===== src/rtl/alu_issue_ctrl.sv =====
// Command-side controller for the 8-bit ALU: accepts commands, reads operands from a small
// register file, drives the ALU for ALU_LAT cycles, writes back and returns the result.
module alu_issue_ctrl #(
  parameter int NREG    = 4,
  parameter int ALU_LAT = 1,
  localparam int IW     = $clog2(NREG)
) (
  input  logic          clk,
  input  logic          rst_n,
  input  logic          cmd_valid,
  output logic          cmd_ready,
  input  logic          cmd_load,
  input  logic [2:0]    cmd_op,
  input  logic [IW-1:0] cmd_dst,
  input  logic [IW-1:0] cmd_srca,
  input  logic [IW-1:0] cmd_srcb,
  input  logic          cmd_imm_en,
  input  logic [7:0]    cmd_imm,
  input  logic          cmd_cin_sel,
  output logic [7:0]    Ain,
  output logic [7:0]    Bin,
  output logic          Carryin,
  output logic [2:0]    op,
  output logic          alu_enabled,
  input  logic [7:0]    alu_out,
  input  logic          Carryout,
  output logic          rsp_valid,
  input  logic          rsp_ready,
  output logic [7:0]    rsp_data,
  output logic          rsp_carry,
  input  logic [IW-1:0] dbg_sel,
  output logic [7:0]    dbg_data
);

  typedef enum logic [1:0] {IDLE, ISSUE, RESP} state_t;

  localparam logic [1:0] LAT_LAST = 2'(ALU_LAT - 1);

  state_t          state_reg, state_next;
  logic [7:0]      ain_reg, ain_next;
  logic [7:0]      bin_reg, bin_next;
  logic [2:0]      op_reg, op_next;
  logic            cin_reg, cin_next;
  logic [IW-1:0]   dst_reg, dst_next;
  logic [1:0]      lat_reg, lat_next;
  logic            carry_reg, carry_next;
  logic [7:0]      rsp_data_reg, rsp_data_next;
  logic            rsp_carry_reg, rsp_carry_next;

  logic            wr_en;
  logic [IW-1:0]   wr_idx;
  logic [7:0]      wr_data;
  logic [NREG*8-1:0] regs_flat;

  function automatic logic [7:0] rd_reg(input logic [IW-1:0] idx);
    return regs_flat[int'(idx)*8 +: 8];
  endfunction

  // One register per generate slice; flattened so the read mux can use a variable index.
  for (genvar gi = 0; gi < NREG; gi++) begin : g_reg
    logic [7:0] q_reg;
    always_ff @(posedge clk or negedge rst_n) begin
      if (!rst_n) begin
        q_reg <= 8'd0;
      end else if (wr_en && (wr_idx == IW'(gi))) begin
        q_reg <= wr_data;
      end
    end
    assign regs_flat[gi*8 +: 8] = q_reg;
  end

  always_ff @(posedge clk or negedge rst_n) begin
    if (!rst_n) begin
      state_reg     <= IDLE;
      ain_reg       <= 8'd0;
      bin_reg       <= 8'd0;
      op_reg        <= 3'd0;
      cin_reg       <= 1'b0;
      dst_reg       <= '0;
      lat_reg       <= 2'd0;
      carry_reg     <= 1'b0;
      rsp_data_reg  <= 8'd0;
      rsp_carry_reg <= 1'b0;
    end else begin
      state_reg     <= state_next;
      ain_reg       <= ain_next;
      bin_reg       <= bin_next;
      op_reg        <= op_next;
      cin_reg       <= cin_next;
      dst_reg       <= dst_next;
      lat_reg       <= lat_next;
      carry_reg     <= carry_next;
      rsp_data_reg  <= rsp_data_next;
      rsp_carry_reg <= rsp_carry_next;
    end
  end

  always_comb begin
    state_next     = state_reg;
    ain_next       = ain_reg;
    bin_next       = bin_reg;
    op_next        = op_reg;
    cin_next       = cin_reg;
    dst_next       = dst_reg;
    lat_next       = lat_reg;
    carry_next     = carry_reg;
    rsp_data_next  = rsp_data_reg;
    rsp_carry_next = rsp_carry_reg;
    wr_en          = 1'b0;
    wr_idx         = dst_reg;
    wr_data        = alu_out;

    case (state_reg)
      IDLE: begin
        if (cmd_valid) begin
          if (cmd_load) begin
            wr_en          = 1'b1;
            wr_idx         = cmd_dst;
            wr_data        = cmd_imm;
            rsp_data_next  = cmd_imm;
            rsp_carry_next = carry_reg;
            state_next     = RESP;
          end else begin
            // Operands are snapshotted here, so the later write to dst cannot disturb them.
            ain_next   = rd_reg(cmd_srca);
            bin_next   = cmd_imm_en ? cmd_imm : rd_reg(cmd_srcb);
            op_next    = cmd_op;
            cin_next   = cmd_cin_sel & carry_reg;
            dst_next   = cmd_dst;
            lat_next   = 2'd0;
            state_next = ISSUE;
          end
        end
      end
      ISSUE: begin
        if (lat_reg == LAT_LAST) begin
          wr_en          = 1'b1;
          carry_next     = Carryout;
          rsp_data_next  = alu_out;
          rsp_carry_next = Carryout;
          ain_next       = 8'd0;
          bin_next       = 8'd0;
          op_next        = 3'd0;
          cin_next       = 1'b0;
          lat_next       = 2'd0;
          state_next     = RESP;
        end else begin
          lat_next = lat_reg + 2'd1;
        end
      end
      RESP: begin
        if (rsp_ready) begin
          state_next = IDLE;
        end
      end
      default: state_next = IDLE;
    endcase
  end

  // ALU operand registers are only non-zero while in ISSUE.
  assign Ain         = ain_reg;
  assign Bin         = bin_reg;
  assign op          = op_reg;
  assign Carryin     = cin_reg;
  assign alu_enabled = (state_reg == ISSUE);
  assign cmd_ready   = (state_reg == IDLE);
  assign rsp_valid   = (state_reg == RESP);
  assign rsp_data    = rsp_data_reg;
  assign rsp_carry   = rsp_carry_reg;
  assign dbg_data    = rd_reg(dbg_sel);

endmodule


===== config.mk =====
export PLATFORM = ihp-sg13g2
export DESIGN_NAME = alu_issue_ctrl
export DESIGN_NICKNAME = d
export VERILOG_FILES = /design/src/rtl/alu_issue_ctrl.sv
export SDC_FILE = /design/constraint.sdc
export NUM_CORES = 1
export LEC_CHECK = 0
export BUFFER_PORTS_ARGS = -buffer_cell sg13g2_buf_2
export CAP_MARGIN = 5
export CORE_MARGIN = 22
export CORE_UTILIZATION = 40
export CTS_CLUSTER_DIAMETER = 60
export DETAILED_ROUTE_END_ITERATION = 7
export GPL_ROUTABILITY_DRIVEN = 0
export SLEW_MARGIN = 20
export SYNTH_ARGS = -nofsm -noshare
export SYNTH_HDL_FRONTEND = slang
export SYNTH_SLANG_ARGS = --single-unit

===== constraint.sdc =====
create_clock -name clk -period 1.35 [get_ports clk]
set_input_delay 0.27 -clock clk [delete_from_list [all_inputs] [get_ports clk]]
set_output_delay 0.27 -clock clk [all_outputs]
set_load 0.005 [all_outputs]

==> metrics.md, run 1 <==
| Metric | Value |
|---|---|
| Nature of the critical path endpoint | flip-flop |
| Clk buf depth | 2 |
| Final-report hold violation count | 0 |
| Share of layout cells above drive strength 1 | 0.270 |
| Critical Path AT | 1.45 ns |
| CTS root buf | buf_4 |
| Post-route ant nets | 0 |
| Largest area contributor in the netlist | dfrbpq_1 |
| I/O Pins | 75 |
| First-pass DRT Iterations | 4 |
| Synthesized area | 6350 µm² |
| # rows | 33 |
| #FFs+latches synth | 68 |
| Pin count of the biggest net entering global routing | 17 |
| Post-DP HPWL | 10,300 µm |
| Max Fanout on Critical Path | 8 |
| Core ar. | 15,700 µm² |
| Post-placement cell area | 7130 µm² |
| Startpoint types | flip-flop |
| CTS Hold Buffers Added | 0 |
| Failing checks | max-fanout violations |
| Die Ht | 170 µm |
| Initial DRC count | 138 |
| Total Routing Usage GR | 0.0652 |
| Worst reg2reg path endpoint | g_reg[3].q_reg[4] |
| Fin crit period | 1.23 ns |
| CP required | 1.58 ns |
| Sequential-to-total area share from yosys stat | 0.524 |
| RSZ-0062 raised after global routing | no |
| R2r setup slk | 0.12 ns |
| Antenna violations before repair | 0 |
| Setup violators final | 0 |
| Clock H-tree levels | 4 |
| Clock Skew | 0.00847 ns |
| Ys flop type | dfrbpq_1 |
| Syn_area_per_cell | 23.5 µm² |
| Worst-margin pin slew | 0.230 ns |
| # diodes | 0 |
| Post-synth top area share | 0.524 |
| Area delta synth->final | 20.1% |
| Vias in the first global route | 2,711 |
| Vias per cell | 6.55 |
| Critical path class | flip-flop to flip-flop |
| Slew headroom | 0.908 |
| Hold crit path type | input port to flip-flop |
| Min-delay src | cmd_dst[0] |
| CTS Buf Count | 17 |
| Max Fclk | 0.814 GHz |
| Post-Route WL | 13,500 µm |
| Worst hold endpoint | dst_reg[0] |
| Final instance area | 7630 µm² |
| Slew Viols, Final | 0 |
| CTS tree | built |
| Die Area | 28,900 µm² |
| Num Clock Sinks | 68 |
| Starting Density | 0.405 |
| Max reg flops | 32 |
| First-pass GRT wire length | 20,200 µm |
| Die width | 170 µm |
| Largest cells by area after synthesis | dfrbpq_1, mux2_1, mux4_1 |
| Gate Count Post-Synth | 270 |
| Peak VDD IR | 0.0116 V |
| LEAKAGE | 553 nW |
| Netlist cell types | 24 |
| Status | finished with violations |
| R2R cell count | 5 |
| TNS Setup | 0 ns |
| Wire length per cell | 34.8 µm |
| Drt drc | 0 |
| Worst reg2reg startpoint | state_reg[0] |
| Max-fanout violation count | 1 |
| Ys Warns | 1 |
| Port buffer count | 74 |
| Syn Nets | 305 |
| Max Cap Viol | 0 |
| Hold depth | 3 |
| Tap Count | 0 |
| Pwr per Cell Area | 1010 nW/µm² |
| Grt ovf | 0 |
| Clock Latency Late Sink | 0.34 ns |
| Vias | 2,549 |
| Worst-path clk slew | 0.04 ns |
| Final period util | 0.910 |
| Final nets | 414 |
## power breakdown
part / switching, mW / total (mW) / internal, mW
registers: 0.447 / 4.39 / 3.94
clock network: 0.598 / 1.52 / 0.921
logic: 0.669 / 1.80 / 1.13
## metrics by stage
stage	cells	hold WS, ns	power [mW]	utilization	worst slack (ns)
2_1_floorplan	270	0.270	5.38	-	0.238
3_3_place_gp	356	0.274	6.19	0.454	0.114
3_5_place_dp	356	0.277	6.22	0.454	0.0867
4_1_cts	385	0.107	7.74	0.483	0.0644
5_1_grt	389	0.102	8.06	0.486	0.0284
6_report	389	0.114	7.70	0.486	0.121
## cells by family after synthesis
| logic type | Yosys count | share of synthesized area |
|---|---|---|
| mux | 83 | 0.312 |
| compound gates | 41 | 0.0633 |
| buf+inv | 35 | 0.0403 |
| flops | 68 | 0.524 |
| simple gates | 43 | 0.0597 |
## synthesized netlist by cell type (5+ instances only)
| cell | number |
|---|---|
| nand2b_1 | 5 |
| nand2_1 | 14 |
| buf_1 | 10 |
| o21ai_1 | 16 |
| nor2b_1 | 11 |
| a21oi_1 | 9 |
| inv_1 | 16 |
| buf_2 | 5 |
| dfrbpq_1 | 68 |
| mux2_1 | 59 |
| a22oi_1 | 15 |
| mux4_1 | 24 |
## worst max-delay path by stage
| stage | start | to | slack, ns | cells past startpoint |
|---|---|---|---|---|
| after global placement | state_reg[0] | g_reg[0].q_reg[4] | 0.11 | 5 |
| after CTS | state_reg[0] | g_reg[3].q_reg[4] | 0.06 | 5 |
| after floorplan | dbg_sel[0] | dbg_data[0] | 0.24 | 2 |
| after global routing | state_reg[0] | g_reg[0].q_reg[5] | 0.03 | 6 |
| after detailed placement | state_reg[0] | g_reg[3].q_reg[4] | 0.09 | 5 |
| final | state_reg[0] | g_reg[3].q_reg[4] | 0.12 | 5 |
## critical path, stage by stage, from the launching register on
cell and delay, ns:
dfrbpq_1 0.24, nor2_2 0.13, nand3_1 0.19, buf_2 0.20, mux2_1 0.23, mux2_1 0.12
## placed cells by master (no fill, tap or decap)
master	count
o21ai_1	16
mux4_1	24
nand2b_1	4
a22oi_1	15
buf_4	5
buf_1	24
buf_8	17
a21o_1	1
nor2_1	1
nor4_1	1
buf_2	79
nand3b_1	1
mux2_1	59
nand2_1	14
nor2_2	2
nand2b_2	1
nand4_1	3
dfrbpq_1	68
inv_1	28
a21oi_1	9
and4_1	1
nand3_1	2
inv_2	1
and2_1	1
or2_1	1
nor2b_1	11
## layer usage
layer | part of all wire | vias up | GRT usage | routed length, µm
Metal1 | - | 1307 | - | -
Metal2 | 0.53 | 1218 | 0.162 | 7200
Metal3 | 0.46 | 24 | 0.105 | 6180
Metal4 | 0.011 | 0 | 0 | 143
Metal5 | 0 | - | 0 | 0
## area by class of cell
type | instances | area [µm²]
multi-input cells | 167 | 2780
fillers | 886 | 8060
inverters | 17 | 94.3
clock buffers | 17 | 392
clock inverters | 12 | 65.3
repair buffers | 108 | 973
flip-flops and latches | 68 | 3330
## timing repair
item | in CTS | in global routing
setup endpoints to repair | 0 | 35
resized for setup | 0 | 3
setup buffers | 0 | 4
Power figures use the tool's default switching activity.
==> run 2, diff against run 1 <==
Settings changed: CORE_ASPECT_RATIO set to 1.25.
==> run 2 against run 1 <==
The run still ends with max-fanout violations unresolved. Critical path type unchanged. Die area grew 0.24%. Non-clock buffer count down 3. Critical endpoint is now g_reg[2].q_reg[6]. Core utilization rose by 2.0 points. Hold slack better by 0.047 ns.
==> metrics.md, run 2 (same netlist as run 1, synthesis figures left out) <==
| Metric | Value |
|---|---|
| LEAKAGE | 548 nW |
| Worst-path clk slew | 0.03 ns |
| Status | finished with violations |
| Setup violators final | 0 |
| Internal power | 6.86 mW |
| Sequential group share of total power | 0.506 |
| Nature of the critical path endpoint | flip-flop |
| Switching Share | 0.208 |
| First-pass DRT Iterations | 5 |
| Max reg flops | 32 |
| Combinational Power Share | 0.203 |
| CTS tree | built |
| Antenna violations before repair | 0 |
| Clock Skew | 0.00566 ns |
| Clock H-tree levels | 4 |
| # diodes | 0 |
| Max Fanout on Critical Path | 8 |
| Die width | 157 µm |
| Final nets | 411 |
| Port buffer count | 74 |
| Share of layout cells above drive strength 1 | 0.275 |
| Slew headroom | 0.908 |
| CTS root buf | buf_8 |
| Worst reg2reg path endpoint | g_reg[2].q_reg[6] |
| TNS Setup | 0 ns |
| Clk buf depth | 2 |
| Pwr per Cell Area | 1090 nW/µm² |
| Fin crit period | 1.20 ns |
| Final worst slack | 0.145 ns |
| Clock Latency Late Sink | 0.29 ns |
| Critical Path AT | 1.37 ns |
| Area delta synth->final | 25.2% |
| Most common cell after layout, fill and taps aside | buf_2 |
| Wire length per cell | 34.3 µm |
| First-pass GRT wire length | 19,800 µm |
| Peak VDD IR | 0.00675 V |
| Grt ovf | 0 |
| Failing checks | max-fanout violations |
| Total Routing Usage GR | 0.0642 |
| Slew Viols, Final | 0 |
| Vias in the first global route | 2,651 |
| # fillers | 859 |
| Die Ht | 185 µm |
| Clk pwr share | 0.291 |
| Worst-margin pin slew | 0.230 ns |
| Num Clock Sinks | 68 |
| Hold depth | 3 |
| Hold crit path type | input port to flip-flop |
| Area of the multi-input gates | 2770 µm² |
| Pre-CTS setup slack | 0.119 ns |
| Critical path destination | g_reg[2].q_reg[6] |
| Final-report hold violation count | 0 |
| # rows | 37 |
| RSZ-0062 raised after global routing | no |
| CP cell instances | nand2b_1 > inv_2 > nand4_1 > o21ai_1 > buf_2 > mux2_1 |
| Starting Density | 0.404 |
| Tap Count | 0 |
| Critical path class | flip-flop to flip-flop |
| Worst Setup SP | state_reg[0] |
| Slowest library cell on the worst path | dfrbpq_1 |
| Pin count of the biggest net entering global routing | 17 |
| Vias per cell | 6.43 |
| Drt drc | 0 |
| P_sw | 1.81 mW |
| R2R cell count | 6 |
| Post-DP HPWL | 10,000 µm |
| Max Cap Viol | 0 |
| I/O Pins | 75 |
| Max-fanout violation count | 1 |
| Worst reg2reg startpoint | state_reg[0] |
| Post-Route WL | 13,200 µm |
| Max Fclk | 0.830 GHz |
| Final period util | 0.892 |
| CP required | 1.52 ns |
| Die Area | 29,000 µm² |
| Startpoint types | flip-flop |
| CTS Hold Buffers Added | 0 |
| Initial DRC count | 112 |
| CTS Buf Count | 17 |
| Register Area | 3330 µm² |
| Vias | 2,483 |
| Core ar. | 15,700 µm² |
| Total power | 8.67 mW |
| CP peak stage delay | 0.24 ns |
| Post-route ant nets | 0 |
| Most frequent cells in the layout | buf_2, dfrbpq_1, mux2_1 |
| R2r setup slk | 0.15 ns |
## run 2: what timing repair did
action                                  4_1_cts  5_1_grt
endpoints found under the setup margin        0        5
gates resized for setup                       0        0
setup buffers                                 0        1
## run 2: worst max-delay path: cells and delay by family, from the launching register on
kind / cells / cell delay (ns)
flip-flops: 1 / 0.24
multiplexers: 1 / 0.19
buffers and inverters: 2 / 0.29
AO/OA/AOI/OAI: 1 / 0.07
AND/OR/NAND/NOR: 2 / 0.30
## run 2: power by group through the flow
| stage | combinational [mW] | sequential (mW) | clock [mW] |
|---|---|---|---|
| 2_1_floorplan | 1.09 | 4.28 | 0 |
| 3_3_place_gp | 1.77 | 4.39 | 0 |
| 3_5_place_dp | 1.79 | 4.41 | 0 |
| 4_1_cts | 1.80 | 4.40 | 2.55 |
| 5_1_grt | 1.95 | 4.48 | 2.64 |
| 6_report | 1.76 | 4.39 | 2.52 |
## run 2: worst min path at each step
| stage | startpoint | to | slack [ns] |
|---|---|---|---|
| after global placement | Bin[3] | Bin[3] | 0.27 |
| after global routing | cmd_cin_sel | Carryin | 0.16 |
| after CTS | cmd_cin_sel | Carryin | 0.15 |
| after floorplan | Carryin | Carryin | 0.27 |
| final | cmd_cin_sel | Carryin | 0.16 |
| after detailed placement | Bin[1] | Bin[1] | 0.28 |
## run 2: layout make-up
| cell class | count | area share |
|---|---|---|
| sequential | 68 | 0.419 |
| multi-input combinational | 167 | 0.348 |
| timing repair buffer | 105 | 0.119 |
| clock buffer | 17 | 0.0942 |
| inverter | 17 | 0.0119 |
| clock inverter | 12 | 0.00821 |
## run 2: per-stage QoR
stage          area, µm²  hold WS (ns)   util  std cells
5_1_grt             7960         0.161  0.507        386
3_5_place_dp        7130         0.277  0.454        356
2_1_floorplan       6350         0.270      -        270
6_report            7960         0.161  0.507        386
4_1_cts             7940         0.151  0.506        385
3_3_place_gp        7130         0.274  0.454        356
## run 2: metal layers
layer | GRT usage | share of wire | routed length [µm]
Metal5 | 0 | 0 | 0
Metal4 | 0 | 0.014 | 189
Metal3 | 0.0970 | 0.43 | 5740
Metal2 | 0.168 | 0.55 | 7320
==> run 3, diff against run 2 <==
Clock period 1.35 ns to 1.2 ns, I/O delays scaled along.
==> run 3 against run 2 <==
Sequential cell count unchanged. Core utilization increased by 0.80 points. Critical path depth decreased by 2. Global-route usage about the same. Clock skew decreased by 0.0012 ns. Power increased by 13%. The run still ends with max-fanout violations unresolved. Clock power increased by 12%.
==> metrics.md, run 3 (same netlist as run 1, synthesis figures left out) <==
| Metric | Value |
|---|---|
| Slowest library cell on the worst path | dfrbpq_1 |
| Worst-margin pin slew | 0.243 ns |
| Nature of the critical path endpoint | output port |
| Die width | 157 µm |
| Final worst slack | 0.0643 ns |
| Grt ovf | 0 |
| Final Core Density | 0.515 |
| Max Fanout on Critical Path | 6 |
| Crit-path leading delay family | buffers and inverters |
| Drt drc | 0 |
| CP cell instances | nand2b_2 > inv_2 > buf_1 > buf_2 |
| # fillers | 846 |
| Worst path buffer plus inverter count | 3 |
| Critical path class | flip-flop to output port |
| Max Cap Viol | 0 |
| Port buffer count | 74 |
| Tap Count | 0 |
| Most frequent cells in the layout | buf_2, dfrbpq_1, mux2_1 |
| Share of layout cells above drive strength 1 | 0.274 |
| Setup violators final | 0 |
| CTS Buf Count | 17 |
| Hold crit path type | input port to flip-flop |
| Slew Viols, Final | 0 |
| Post-Route WL | 13,300 µm |
| Most common cell after layout, fill and taps aside | buf_2 |
| Clock H-tree levels | 4 |
| Failing checks | max-fanout violations |
| # diodes | 0 |
| Num Clock Sinks | 68 |
| Antenna violations before repair | 0 |
| Startpoint types | flip-flop |
| First-pass GRT wire length | 19,700 µm |
| Pwr per Cell Area | 1210 nW/µm² |
| Final nets | 419 |
| Clock Skew | 0.00450 ns |
| Slew headroom | 0.903 |
| Die Area | 29,000 µm² |
| Critical Path AT | 0.90 ns |
| Vias | 2,501 |
| Die Ht | 185 µm |
| Cell Count, Final, Fillers Out | 394 |
| Worst-path clk slew | 0.03 ns |
| Post-route ant nets | 0 |
| Peak VDD IR | 0.0150 V |
| Max-fanout violation count | 1 |
| Vias per cell | 6.35 |
| Fin crit period | 1.14 ns |
| CP peak stage delay | 0.21 ns |
| Placed Cells incl. Taps | 361 |
| Max reg flops | 32 |
| R2r setup slk | 0.06 ns |
| Max Fclk | 0.881 GHz |
| Post-DP HPWL | 10,100 µm |
| CTS root buf | buf_8 |
| Clock Latency Late Sink | 0.29 ns |
| # rows | 37 |
| Final period util | 0.946 |
| CTS tree | built |
| Core ar. | 15,700 µm² |
| Initial DRC count | 110 |
| I/O Pins | 75 |
| Vias in the first global route | 2,658 |
| Starting Density | 0.404 |
| Pre-CTS setup slack | 0.0409 ns |
| Final-report hold violation count | 0 |
| Total power | 9.82 mW |
| Clk buf depth | 2 |
| Pin count of the biggest net entering global routing | 17 |
| Wire length per cell | 33.8 µm |
| LEAKAGE | 542 nW |
| Area delta synth->final | 27.2% |
| Total Routing Usage GR | 0.0644 |
| CTS Hold Buffers Added | 0 |
| First-pass DRT Iterations | 4 |
| Status | finished with violations |
| TNS Setup | 0 ns |
| CP required | 0.96 ns |
run 3: cell types whose count changed in the layout (fill, tap and decap cells not counted), sizes merged:
cell,change
buf,+8
run 3: final cells by class:
class                           instances  area, µm²  share of cell area
Multi-Input combinational cell        167       2780               0.343
Clock buffer                           17        749              0.0927
Clock inverter                         12       65.3             0.00808
Inverter                               17       94.3              0.0117
Timing Repair Buffer                  113       1070               0.132
Sequential cell                        68       3330               0.412
run 3: power by group:
part | switching [mW] | total [mW] | internal [mW]
logic | 0.728 | 2.02 | 1.29
registers | 0.520 | 4.96 | 4.44
clock network | 0.811 | 2.83 | 2.02
run 3: per-stage QoR:
| step | hold WS [ns] | instance area [µm²] |
|---|---|---|
| detailed placement | 0.276 | 7220 |
| CTS | 0.123 | 8050 |
| global placement | 0.273 | 7220 |
| finish | 0.136 | 8080 |
| global route | 0.125 | 8080 |
| floorplan | 0.270 | 6350 |
run 3: timing repair:
action | 4_1_cts | 5_1_grt
resized for setup | 0 | 4
setup buffers | 1 | 3
setup endpoints to repair | 1 | 23
run 3: per-layer routing:
metal   wire length, µm  up-vias  GRT usage
Metal1                -     1319          -
Metal5                0        -          0
Metal2             7570     1168      0.167
Metal4               98        0          0
Metal3             5670       14     0.0985
run 3: worst paths after layout:
path	endpoint	cells past startpoint	start
setup / recovery	alu_enabled	4	state_reg[1]
hold / removal	Carryin	3	cmd_cin_sel
setup reg to reg	g_reg[1].q_reg[4]	7	state_reg[1]
hold reg to reg	Bin[7]	2	Bin[7]
max in group asynchronous	Ain[4]	3	rst_n
min in group asynchronous	Bin[0]	2	rst_n
run 3: tightest hold or removal path, stage by stage:
cell and delay [ns]:
buf_2 0.06, nand3_1 0.04, o21ai_1 0.05
